<file path="src/rtl/score_display.sv">
// score_display: converts two 5-bit player scores to BCD with a sequential
// double-dabble engine, then time-multiplexes four active-low digits.
// Optional feature: define SCORE_DISPLAY_BLANK_EN to blank a tens digit of 0.
module score_display #(
    parameter int REFRESH_DIV = 100000
) (
    input  logic       clk,
    input  logic       reset,
    input  logic [4:0] score_p1,
    input  logic [4:0] score_p2,
    output logic [6:0] seg,
    output logic [3:0] an,
    output logic       dp,
    output logic       busy
);

    localparam int CW = (REFRESH_DIV > 1) ? $clog2(REFRESH_DIV) : 1;
    localparam logic [CW-1:0] REF_MAX = CW'(REFRESH_DIV - 1);

    typedef enum logic [1:0] {S_IDLE, S_SHIFT, S_COMMIT} state_t;

    state_t           r_state;
    state_t           w_state_next;
    logic [2:0]       r_cnt;
    logic [7:0]       r_bcd_p1;
    logic [7:0]       r_bcd_p2;
    logic [1:0][4:0]  w_score;
    logic [1:0]       w_snap_eq;
    logic [1:0][7:0]  w_bcd;
    logic             w_change;
    logic             w_load;
    logic             w_last_shift;

    assign w_score[0]   = score_p1;
    assign w_score[1]   = score_p2;
    assign w_change     = ~(&w_snap_eq);
    assign w_load       = (r_state == S_IDLE) && w_change;
    assign w_last_shift = (r_cnt == 3'd4);
    assign busy         = (r_state != S_IDLE);

    // State register
    always_ff @(posedge clk or negedge reset) begin
        if (!reset) r_state <= S_IDLE;
        else        r_state <= w_state_next;
    end

    // Next-state: start on snapshot mismatch, five shifts, one commit cycle
    always_comb begin
        w_state_next = r_state;
        case (r_state)
            S_IDLE:   if (w_change) w_state_next = S_SHIFT;
            S_SHIFT:  if (w_last_shift) w_state_next = S_COMMIT;
            S_COMMIT: w_state_next = S_IDLE;
            default:  w_state_next = S_IDLE;
        endcase
    end

    // Shift counter: cleared on load, counts completed shifts
    always_ff @(posedge clk or negedge reset) begin
        if (!reset)                   r_cnt <= 3'd0;
        else if (w_load)              r_cnt <= 3'd0;
        else if (r_state == S_SHIFT)  r_cnt <= r_cnt + 3'd1;
    end

    // Per-player snapshot and double-dabble register {tens, ones, binary}
    generate
        for (genvar gi = 0; gi < 2; gi++) begin : g_player
            logic [4:0]  r_snap;
            logic [12:0] r_sh;
            logic [12:0] w_adj;

            assign w_adj[12:9] = (r_sh[12:9] >= 4'd5) ? r_sh[12:9] + 4'd3 : r_sh[12:9];
            assign w_adj[8:5]  = (r_sh[8:5]  >= 4'd5) ? r_sh[8:5]  + 4'd3 : r_sh[8:5];
            assign w_adj[4:0]  = r_sh[4:0];
            assign w_snap_eq[gi] = (r_snap == w_score[gi]);
            assign w_bcd[gi]     = r_sh[12:5];

            // Load on a new score, otherwise adjust-then-shift while converting
            always_ff @(posedge clk or negedge reset) begin
                if (!reset) begin
                    r_snap <= 5'd0;
                    r_sh   <= 13'd0;
                end else if (w_load) begin
                    r_snap <= w_score[gi];
                    r_sh   <= {8'd0, w_score[gi]};
                end else if (r_state == S_SHIFT) begin
                    r_sh   <= w_adj << 1;
                end
            end
        end
    endgenerate

    // Both players' digits update on the same edge so the display never tears
    always_ff @(posedge clk or negedge reset) begin
        if (!reset) begin
            r_bcd_p1 <= 8'd0;
            r_bcd_p2 <= 8'd0;
        end else if (r_state == S_COMMIT) begin
            r_bcd_p1 <= w_bcd[0];
            r_bcd_p2 <= w_bcd[1];
        end
    end

    logic [CW-1:0] r_refresh;
    logic [1:0]    r_idx;
    logic [1:0]    w_idx_next;
    logic [3:0]    w_digit;
    logic [6:0]    w_seg_next;
    logic [3:0]    w_an_next;
    logic          w_dp_next;

    assign w_idx_next = r_idx + 2'd1;

    // Digit select, segment decode and anode/dp for the upcoming index
    always_comb begin
        w_digit = 4'd0;
        case (w_idx_next)
            2'd0:    w_digit = r_bcd_p2[3:0];
            2'd1:    w_digit = r_bcd_p2[7:4];
            2'd2:    w_digit = r_bcd_p1[3:0];
            default: w_digit = r_bcd_p1[7:4];
        endcase
        w_seg_next = 7'b1111111;
        case (w_digit)
            4'd0:    w_seg_next = 7'b1000000;
            4'd1:    w_seg_next = 7'b1111001;
            4'd2:    w_seg_next = 7'b0100100;
            4'd3:    w_seg_next = 7'b0110000;
            4'd4:    w_seg_next = 7'b0011001;
            4'd5:    w_seg_next = 7'b0010010;
            4'd6:    w_seg_next = 7'b0000010;
            4'd7:    w_seg_next = 7'b1111000;
            4'd8:    w_seg_next = 7'b0000000;
            4'd9:    w_seg_next = 7'b0010000;
            default: w_seg_next = 7'b1111111;
        endcase
`ifdef SCORE_DISPLAY_BLANK_EN
        // Odd indices are tens digits; a leading zero is blanked
        if (w_idx_next[0] && (w_digit == 4'd0)) w_seg_next = 7'b1111111;
`else
`endif
        w_an_next             = 4'b1111;
        w_an_next[w_idx_next] = 1'b0;
        w_dp_next             = (w_idx_next != 2'd2);
    end

    // Free-running scan: advance digit and load outputs when the counter wraps
    always_ff @(posedge clk or negedge reset) begin
        if (!reset) begin
            r_refresh <= '0;
            r_idx     <= 2'd0;
            an        <= 4'b1110;
            seg       <= 7'b1000000;
            dp        <= 1'b1;
        end else if (r_refresh == REF_MAX) begin
            r_refresh <= '0;
            r_idx     <= w_idx_next;
            an        <= w_an_next;
            seg       <= w_seg_next;
            dp        <= w_dp_next;
        end else begin
            r_refresh <= r_refresh + CW'(1);
        end
    end

endmodule

</file>
<file path="config.mk">
export PLATFORM = asap7
export DESIGN_NAME = score_display
export DESIGN_NICKNAME = d
export VERILOG_FILES = /design/src/rtl/score_display.sv
export SDC_FILE = /design/constraint.sdc
export NUM_CORES = 1
export LEC_CHECK = 0
export BUFFER_PORTS_ARGS = -buffer_cell BUFx2_ASAP7_75t_R
export CORE_MARGIN = 0.5
export CORE_UTILIZATION = 50
export CORNER = TC
export DETAILED_ROUTE_END_ITERATION = 10
export PLACE_DENSITY_LB_ADDON = 0.08
export SLEW_MARGIN = 20
export SYNTH_ARGS = -nofsm -noshare
export SYNTH_HDL_FRONTEND = slang
export SYNTH_SLANG_ARGS = --single-unit
</file>
<file path="constraint.sdc">
# times in ps, capacitances in fF
create_clock -name clk -period 310 [get_ports clk]
set_input_delay 15.5 -clock clk [delete_from_list [all_inputs] [get_ports clk]]
set_output_delay 15.5 -clock clk [all_outputs]
set_load 1 [all_outputs]
</file>
### After elaboration in Yosys (flattened, before gate mapping)

Memory sizes are Yosys's and may differ from the RTL's. A register that Yosys moved wholly into a read port is not among the register bits.
Index checks and enable logic that the tools add are counted.

* add/subtract/negate cells: 7
* $mul: 0
* divide/modulo/power cells: 0
* magnitude comparators: 6
* equality and inequality tests: 11
* shift-type cells: 0
* muxes and demuxes: 17
* bitwise operators: 2
* reductions and logical operators: 9

Operators by type and width (number)
* $mux W13: 4
* $add A17 B1 Y17 const B: 1
* $eq A17 B17 Y1 const B: 1
* $mux W17: 1
* $ge A4 B3 Y1 const B: 4
* $mux W3: 4
* $pmux W4 S3: 1
* $eq A5 B5 Y1: 2
* $add A4 B2 Y4 const B: 2
* $mux W4: 2
* $add A3 B2 Y3 const B: 2
* $ne A2 B2 Y1 const B: 3
* $eq A2 B1 Y1 const B: 2
* $eq A2 B2 Y1 const B: 2
* $logic_not A2 Y1: 2
* $mux W2: 2
* $not A4 Y4: 1
* $pmux W2 S2: 1
* $reduce_and A2 Y1: 2
* $reduce_bool A2 Y1: 2
* $add A3 B1 Y3 const B: 1
* $eq A3 B3 Y1 const B: 1
* $lt A2 B3 Y1 const B: 1
* $add A2 B1 Y2 const B: 1
* other kinds (6): 7

* bits in registers: 81
* latch bits: 0
* bits in writable memories: 0
* memory bits (read-only): 112
* input bits: 12
* output and inout bits: 13
* word-level logic and storage cells: 65
* memories kept: 1

Memory list
* (no name shown): depth 16, bits a word 7, read ports 1, clocked after Yosys merged registers in 1, wr ports 0, RTL line 124 `case (w_digit)`

### Logic depth before layout (Yosys ltp)

Gate-level depths: netlist (run 1).

* depth after elaboration: 6
* mapped depth: 8
* depth with buffers taken out: 6

### Worst setup path after synthesis (run 1)

OpenSTA, ideal clock, no wires.

* kind: reg2reg
* start point: register r_refresh[0]
* end point: register r_refresh[16]
* setup time: 8.6 ps
* data arrival time: 316.4 ps
* required time: 301.4 ps
* slack: -15.0 ps
* stages on the path, launching flop included: 7
* buffers on the path: 0
* period minus slack after synthesis: 325.0 ps
* cells stage by stage: DFFASRHQNx1 > OR5x1 > OR4x1 > OR4x1 > OR3x1 > AND3x1 > AO21x1

* word-level cells in the longest chain between the ends: 2
* elaborated cells between the ends (all ways): 3
* those cells by class: add/sub (1); eq/ne (1); mux (1)

RTL lines
* start: declaration: RTL line 104 `logic [CW-1:0] r_refresh;`
* start signal: assignment: RTL line 162 `r_refresh <= r_refresh + CW'(1);`
* $add A17 B1 Y17 or $eq A17 B17 Y1 (tied branches): RTL line 162, 155
* $mux W17 (*): RTL line 155 `end else if (r_refresh == REF_MAX) begin`

Mark *: on every way between the ends. The rest lies on a longest branch, timed or not.
A chain may end at the register's enable or synchronous reset.

### Final worst setup path (run 1)

* start point: register r_refresh[3]
* end point: register r_refresh[16]

The elaborated chain is that of the path after synthesis.

==> metrics.txt, run 1 <==
worst-path fanout max=3; WHS=3.534 ps; Setup WS pre-CTS=17.57 ps; Routed wire per std cell=1.636 um; vias in the first global route=3,981; vias per cell=6.547; CTS tree=built; # placed instances=624; Distinct cells, synth=25; post-layout util=61.58%; Core Area=124.9 um^2; power density cells=17,650 nW/um^2; final worst path period share=95.12%; Reg2Reg Launch Point=r_refresh[3]$_DFF_PN0_; buffers added on ports=24; cells along the critical path=OR5x1 -> OR4x1 -> OR4x1 -> OR3x1 -> INVx1 -> AO21x1; total of max-cap violations=0; status=finished, final reports clean; post-route setup slack=15.13 ps; CTS clk-pin slew, worst paths=27 ps; most common library cells after synthesis=DFFASRHQNx1, INVx1, AO21x1; worst hold path class=input port to flop; Final min period=294.9 ps; global-route wire length before repair=1.847 mm; post-synthesis async set-or-reset flop share=100.0%; Worst VDD drop=0.007492 V; fraction of the yosys area taken by sequential cells=51.01%; post-synthesis cell count=428; H-tree Lvls=3; crit path launch type=flop; Via Count=4,354; Synth area leaders=DFFASRHQNx1, AO21x1, NAND2x1, OA21x2, OAI21x1; buffer levels on the longest clock path=2; fraction of layout cells with a size suffix above 1=28.47%; Critical Path Sink Type=flop; Root Buffer=BUFx4; Final Total Pwr=0.001358 W; CTS buffer count=9; most numerous cell in the Yosys netlist=DFFASRHQNx1; final setup violating endpoints=0; Post-Synthesis Cell Area=64.65 um^2; Antenna Cells=0; Worst-Skew Late Latency=66 ps; CP bufs+invs=1; CP Class=flop to flop; WP data arrival=344 ps; CP peak stage delay=69 ps; Req. time, crit path=359 ps; total wire length=1.088 mm; top cell type's share of synthesized area=51.01%; critical path's top delay family=simple AND/OR/NAND/NOR gates; Pre-Repair DR Iteration Count=4; Post-CTS Resized=0; Yosys reg bits=87; global route overflow=0; r2r endpoint=r_refresh[16]$_DFF_PN0_; cell repeated most along the worst path=OR4x1; yosys warns=1; Mean Syn Cell Area=0.1510 um^2; max-slew violations=0; Fin Clk Skew=4.261 ps; Worst R2R Path Depth=6; # IOs=25; post-route ant nets=0; initial core utilization=51.74%; WHS Path Cells=4; Slew headroom=36.11%; fmax=3391 MHz; end of the worst hold path=g_player[1].r_sh[1]$_DFFE_PN0P_; RSZ-0062 raised after global routing=no; gpl congestion=0.5532; Final HPWL DP=756.6 um; HP Start=score_p2[1]; LEAKAGE=52.96 nW; die width=12.37 um; area delta synth->final=19.01%; Final #Nets=590; CP max-delay cell=DFFASRHQNx1; drt initial violations=81; Die Y=12.37 um; CTS sink count=87; Hold Vio Cnt, Final=0; largest net degree at the start of global routing=46; R2R setup slack=15 ps; Post-synth top flop=DFFASRHQNx1; worst slew pin tran=204.4 ps; die area=153.0 um^2; row count=41; Layout Cells excl Fill=665; Synth area leader=DFFASRHQNx1; total track usage=9.454%; drt drc=0
placed cells by master, fill, tap and decap left out, drive strengths merged:
master     synthesis  final
AND2              14     14
AND3              20     20
AO21              36     36
AO22               3      3
AO221              6      6
AO32               9      9
AOI21             11     11
AOI22              1      1
BUF               24     88
DFFASRHQN         87     87
INV               48     53
NAND2             29     29
NOR2              24     24
OA21              24     24
OA211              9      9
OA31               1      1
OAI21             19     19
OAI22              6      6
OR2                6      6
OR3               22     22
OR4                6      6
OR5                3      3
TIEHI              1     87
XNOR2             12     12
XOR2               7      7
per-layer routing:
metal	routed length, um	track usage [%]	vias to the layer above
M4	80	1.871	28
M5	27	3.312	0
M3	556	18.87	196
M7	0	0	-
M6	0	0	0
M2	424	22.66	2465
M1	-	-	1665
per-stage QoR:
step,instance area (um^2),setup TNS [ps]
after floorplan,68.41,-8.657
after global placement,73.32,0
after detailed placement,73.32,0
after CTS,76.94,0
after global routing,76.94,0
final,76.94,0
area by class of cell:
class | count | area (um^2)
fill | 662 | 48.00
sequential | 87 | 32.98
multi-input combinational | 268 | 27.77
timing repair buffer | 77 | 6.094
tie | 87 | 3.805
tap | 82 | 2.391
inverter | 48 | 2.100
clock buffer | 11 | 1.327
clock inverter | 5 | 0.4666
logic make-up after synthesis:
kind of cell / Yosys count / share of synthesized area [%]
other: 1 / 0.06766
buffers and inverters: 72 / 5.954
DFF: 87 / 51.01
AOI/OAI and AO/OA: 125 / 21.20
and+or+nand+nor: 124 / 17.05
xor gates and xnor gates: 19 / 4.714
report_power, final:
part	switching [W]	total, W	internal, W	leakage, nW
registers	0.000106	0.000535	0.000429	14.1
clock network	0.000120	0.000208	0.0000881	2.25
logic	0.000312	0.000615	0.000303	36.6
total	0.000538	0.00136	0.000820	53.0
worst reg2reg max path, stage by stage (launching register included):
cell and delay [ps]:
DFFASRHQNx1 69, OR5x1 52, OR4x1 43, OR4x1 44, OR3x1 39, INVx1 12, AO21x1 19
worst max path at each step:
| stage | startpoint | end | slack (ps) | cells after the start |
|---|---|---|---|---|
| 4_1_cts | r_refresh[3]$_DFF_PN0_ | r_refresh[16]$_DFF_PN0_ | 14 | 6 |
| 3_3_place_gp | r_refresh[3]$_DFF_PN0_ | r_refresh[9]$_DFF_PN0_ | 21 | 6 |
| 6_report | r_refresh[3]$_DFF_PN0_ | r_refresh[16]$_DFF_PN0_ | 15 | 6 |
| 3_5_place_dp | r_refresh[3]$_DFF_PN0_ | r_refresh[9]$_DFF_PN0_ | 18 | 6 |
| 2_1_floorplan | r_refresh[1]$_DFF_PN0_ | r_refresh[16]$_DFF_PN0_ | -9 | 6 |
| 5_1_grt | r_refresh[3]$_DFF_PN0_ | r_refresh[16]$_DFF_PN0_ | 5 | 6 |
registers in the layout (all words and copies together) (netlist names):
name             count
g_player.r_sh       26
r_refresh           17
g_player.r_snap     10
r_bcd_p1             8
r_bcd_p2             8
seg                  7
an                   4
r_cnt                3
r_idx                2
r_state              2
repair_timing:
action | CTS | global route
hold endpoints to repair | 69 | 0
hold buffers | 25 | 0
setup buffers | 0 | 0
endpoints found under the setup margin | 0 | 0
No activity file was read; power rests on OpenSTA's default activity.
==> inputs of run 2 (changes only) <==
BUFFER_PORTS_ARGS = -buffer_cell BUFx4_ASAP7_75t_R   (was -buffer_cell BUFx2_ASAP7_75t_R)
==> run 2 against run 1 <==
Net effect:
- via count is 1.1% lower
- critical path depth unchanged
- first-iteration DRC count is 23% higher
- hold slack gained 5.7 ps
- count of clock-buffer cells in the layout unchanged
- flip-flop and latch count unchanged
- wire length is 0.92% lower
- global-route usage down 0.18 points
- power fell by 1.3%
- clock skew grew 0.49 ps
- sequential share of layout area is 0.21 points lower
- critical path type unchanged
- highest routed layer unchanged
==> metrics.txt, run 2 (synthesis results as in run 1) <==
status=finished, final reports clean; Final min period=298.1 ps; worst hold path class=input port to asynchronous set/reset pin; R2R setup slack=12 ps; fraction of layout cells with a size suffix above 1=28.23%; vias in the first global route=3,949; area delta synth->final=19.60%; fillcell total=691; clock share of power=13.9%; r2r endpoint=r_refresh[16]$_DFF_PN0_; row count=41; total track usage=9.275%; die area=153.0 um^2; buffers added on ports=24; worst-path fanout max=3; largest net degree at the start of global routing=36; CP peak stage delay=65 ps; Final HPWL DP=730.6 um; die width=12.37 um; Sw Share=39.30%; drt initial violations=100; LEAKAGE=54.14 nW; Core Area=124.9 um^2; most frequent cells in the layout=DFFASRHQNx1, TIEHIx1, INVx1, AO21x1, BUFx4; CTS buffer count=9; power density cells=17,330 nW/um^2; P_sw=0.0005265 W; buffer levels on the longest clock path=2; initial core utilization=51.74%; CP Class=flop to flop; drt drc=0; cell repeated most along the worst path=OR4x1; CP max-delay cell=DFFASRHQNx1; Slew headroom=52.31%; Worst VDD drop=0.006011 V; # placed instances=622; total of max-cap violations=0; Fin Clk Skew=4.749 ps; Pre-Repair DR Iteration Count=4; H-tree Lvls=3; Die Y=12.37 um; gpl congestion=0.5371; Seq pwr share=40.1%; Final #Nets=590; Antenna Cells=0; Routed wire per std cell=1.626 um; Req. time, crit path=358 ps; final worst path period share=96.17%; Crit path depth=6; critical path's top delay family=simple AND/OR/NAND/NOR gates; cell-internal power=0.0008133 W; Hold Vio Cnt, Final=0; combinational share of power=46.0%; # IOs=25; CP bufs+invs=1; Worst-Skew Late Latency=65 ps; max reg flops=26; worst slew pin tran=152.6 ps; total wire length=1.078 mm; Layout Cells excl Fill=663; CTS clk-pin slew, worst paths=25 ps; vias per cell=6.493; post-route ant nets=0; Worst R2R Path Depth=6; Via Count=4,305; Reg2Reg Launch Point=r_refresh[1]$_DFF_PN0_; setup_tns=0 ps; M4 Wirelength=60 um; largest registers in the final layout=g_player.r_sh: 26 flops, r_refresh: 17 flops, g_player.r_snap: 10 flops; global route overflow=0; wl on M2=444 um; global-route wire length before repair=1.833 mm; fmax=3354 MHz; WP data arrival=346 ps; crit path launch type=flop; DR WL M3=550 um; CTS sink count=87; final setup violating endpoints=0; register name with the most flops=g_player.r_sh; Post-CTS Resized=0; RSZ-0062 raised after global routing=no; Root Buffer=BUFx4; CTS tree=built; cells along the critical path=OR5x1 -> OR4x1 -> OR4x1 -> OR3x1 -> INVx1 -> AO21x1; Critical Path Sink Type=flop; max-slew violations=0
run 2: cell count changes in the layout (fill, tap and decap cells not counted):
| cell | delta |
|---|---|
| INVx5 | -1 |
| BUFx10 | -2 |
| BUFx2 | -22 |
| INVx4 | -1 |
| BUFx3 | -2 |
| BUFx4 | +24 |
| BUFx8 | +2 |
| INVx3 | +1 |
| INVx6 | -1 |
run 2: metrics by stage:
step	power (W)	setup WS [ps]	instance area, um^2	util, %	hold WS, ps
detailed placement	0.001154	13.50	73.83	59.10	50.40
global route	0.001393	2.736	77.32	61.89	6.421
finish	0.001340	11.88	77.32	61.89	9.254
floorplan	0.001069	-8.657	68.41	-	-11.17
CTS	0.001342	9.377	77.08	61.70	0.2298
global placement	0.001146	17.82	73.83	59.10	50.02
run 2: power by group through the flow:
stage	Combinational (W)	Sequential [W]	Clock, W
CTS	0.000616	0.000537	0.000190
global placement	0.000602	0.000544	0
finish	0.000617	0.000537	0.000187
global route	0.000649	0.000545	0.000199
floorplan	0.000553	0.000516	0
detailed placement	0.000608	0.000546	0
run 2: worst max-delay path by stage:
stage	to	startpoint	slack [ps]
after floorplan	r_refresh[16]$_DFF_PN0_	r_refresh[1]$_DFF_PN0_	-9
after global placement	r_refresh[9]$_DFF_PN0_	r_refresh[3]$_DFF_PN0_	18
after detailed placement	r_refresh[9]$_DFF_PN0_	r_refresh[3]$_DFF_PN0_	14
after CTS	r_refresh[16]$_DFF_PN0_	r_refresh[3]$_DFF_PN0_	9
after global routing	r_refresh[16]$_DFF_PN0_	r_refresh[3]$_DFF_PN0_	3
final	r_refresh[16]$_DFF_PN0_	r_refresh[1]$_DFF_PN0_	12
run 2: routing by layer:
metal  vias to the layer above  global-route usage, %  part of all wire, %
M1                        1663                      -                    -
M2                        2433                  22.68                   41
M3                         185                  18.50                   51
M4                          24                  1.686                  5.6
M5                           0                  2.926                  2.0
M6                           0                      0                    0
M7                           -                      0                    0
run 2: worst min-delay path: cells and delay by family:
family	cells	cell delay, ps
buf+inv	4	84
run 2: area by class of cell:
| class | instances | area (um^2) | area share [%] |
|---|---|---|---|
| clock buffer | 11 | 1.268 | 1.641 |
| clock inverter | 3 | 0.2333 | 0.3017 |
| inverter | 48 | 2.100 | 2.715 |
| multi-input combinational | 268 | 27.77 | 35.92 |
| sequential | 87 | 32.98 | 42.66 |
| tap | 82 | 2.391 | 3.093 |
| tie | 87 | 3.805 | 4.922 |
| timing repair buffer | 77 | 6.765 | 8.750 |
run 2: what timing repair did:
item | in CTS | in global routing
setup buffers | 0 | 1
hold endpoints to repair | 80 | 2
hold buffers | 24 | 2
setup endpoints to repair | 0 | 1
==> inputs of run 3 (changes only) <==
CELL_PAD_IN_SITES_DETAIL_PLACEMENT = 0   (was default)
CELL_PAD_IN_SITES_GLOBAL_PLACEMENT = 1   (was default)
CORE_UTILIZATION = 46   (was 50)
CTS_CLUSTER_SIZE = 20   (was default)
==> run 3 against run 2 <==
Net effect:
- the run now ends with negative hold slack unresolved
- critical path type unchanged
- sequential share of layout area is 0.11 points higher
- hold slack got worse by 33 ps
- highest routed layer unchanged
- design area shrank 0.26%
- sequential power hardly changed
- die area rose by 8.0%
==> metrics.txt, run 3 (synthesis results as in run 1) <==
status=complete, but fails checks; violated checks=negative hold slack; die width=12.85 um; Post-DP Area=73.86 um^2; total wire length=1.081 mm; max reg flops=26; area of the multi-input gates=27.77 um^2; cell repeated most along the worst path=OR3x1; R2R setup slack=13 ps; Slew headroom=3.550%; Routed wire per std cell=1.635 um; Critical Path Sink Type=flop; drt initial violations=103; Req. time, crit path=358 ps; largest net degree at the start of global routing=88; initial core utilization=47.30%; buffer levels on the longest clock path=2; gpl congestion=0.5316; fillcell total=734; Final #Nets=583; vias per cell=6.451; vias in the first global route=3,964; Pre-Repair DR Iteration Count=3; Antenna Cells=0; CP peak stage delay=69 ps; post-layout util=56.42%; # placed instances=625; WHS=-23.78 ps; total track usage=8.679%; WP data arrival=345 ps; most frequent cells in the layout=DFFASRHQNx1, TIEHIx1, INVx1, AO21x1, BUFx4; final instance area=77.11 um^2; worst slew pin tran=308.6 ps; CP Class=flop to flop; critical path's top delay family=simple AND/OR/NAND/NOR gates; row count=43; power density cells=17,600 nW/um^2; Via Count=4,264; Reg2Reg Launch Point=r_refresh[3]$_DFF_PN0_; fraction of layout cells with a size suffix above 1=27.48%; CTS sink count=87; max-slew violations=0; CTS buffer count=9; crit path launch type=flop; Fin Clk Skew=4.255 ps; fmax=3365 MHz; largest registers in the final layout=g_player.r_sh: 26 flops, r_refresh: 17 flops, g_player.r_snap: 10 flops; worst hold path class=input port to asynchronous set/reset pin; Hold Vio Cnt, Final=10; buffers added on ports=24; # IOs=25; CP max-delay cell=DFFASRHQNx1; r2r endpoint=r_refresh[9]$_DFF_PN0_; CTS tree=built; LEAKAGE=53.88 nW; drt drc=0; total of max-cap violations=0; die area=165.2 um^2; final setup violating endpoints=0; worst-path fanout max=4; Register Area=32.98 um^2; H-tree Lvls=3; area delta synth->final=19.28%; global route overflow=0; Worst-Skew Late Latency=65 ps; Core Area=136.7 um^2; final worst path period share=95.87%; Worst VDD drop=0.005609 V; postcts setup bufs=0; CTS clk-pin slew, worst paths=25 ps; post-route ant nets=0; cells along the critical path=OR5x1 -> BUFx3 -> OR3x1 -> OR3x1 -> XOR2x2 -> AND2x2; Die Y=12.85 um; Layout Cells excl Fill=661; global-route wire length before repair=1.839 mm; Worst R2R Path Depth=6; Root Buffer=BUFx4; register name with the most flops=g_player.r_sh; RSZ-0062 raised after global routing=no; CP bufs+invs=1; Final min period=297.2 ps; Final HPWL DP=742.2 um
run 3: layout make-up:
class | count | share of cell area (%)
Sequential cell | 87 | 42.77
Timing Repair Buffer | 70 | 8.073
Clock buffer | 13 | 2.042
Multi-Input combinational cell | 268 | 36.02
Clock inverter | 2 | 0.1891
Tie cell | 87 | 4.935
Tap cell | 86 | 3.252
Inverter | 48 | 2.723
run 3: report_power, final:
group | total (W) | switching, W | internal (W) | leakage (nW)
Combinational | 0.000613 | 0.000308 | 0.000305 | 37.6
Sequential | 0.000539 | 0.000109 | 0.000430 | 14.1
Clock | 0.000205 | 0.000109 | 0.0000958 | 2.15
Total | 0.00136 | 0.000527 | 0.000830 | 53.9
run 3: timing repair:
item / 4_1_cts / 5_1_grt
hold endpoints to repair: 74 / 0
resized for setup: 0 / 0
hold buffers: 21 / 0
run 3: metal layers:
layer,up-vias,routed length [um],GRT usage (%)
M3,126,549,17.10
M2,2462,455,20.80
M6,0,0,0
M5,0,26,3.205
M1,1650,-,-
M4,26,49,1.607
M7,-,0,0
run 3: worst max-delay path by stage:
stage / from / to / slack [ps] / cells after the start
finish: r_refresh[3]$_DFF_PN0_ / r_refresh[9]$_DFF_PN0_ / 13 / 6
global route: r_refresh[3]$_DFF_PN0_ / r_refresh[9]$_DFF_PN0_ / 1 / 6
CTS: r_refresh[3]$_DFF_PN0_ / r_refresh[9]$_DFF_PN0_ / 12 / 6
detailed placement: r_refresh[3]$_DFF_PN0_ / r_refresh[9]$_DFF_PN0_ / 17 / 6
global placement: r_refresh[3]$_DFF_PN0_ / r_refresh[9]$_DFF_PN0_ / 21 / 6
floorplan: r_refresh[1]$_DFF_PN0_ / r_refresh[16]$_DFF_PN0_ / -9 / 6
run 3: worst register-to-register path, stage delays in order, from the launching register on:
cell,delay (ps)
DFFASRHQNx1,69
OR5x1,53
BUFx3,25
OR3x1,38
OR3x1,41
XOR2x2,37
AND2x2,19
run 3: through the flow:
stage               worst slack [ps]  power (W)  TNS, ps
floorplan                     -8.657   0.001069   -8.657
finish                         12.81   0.001357        0
global route                   1.243   0.001411        0
detailed placement             16.53   0.001154        0
CTS                            12.33   0.001362        0
global placement               20.84   0.001148        0
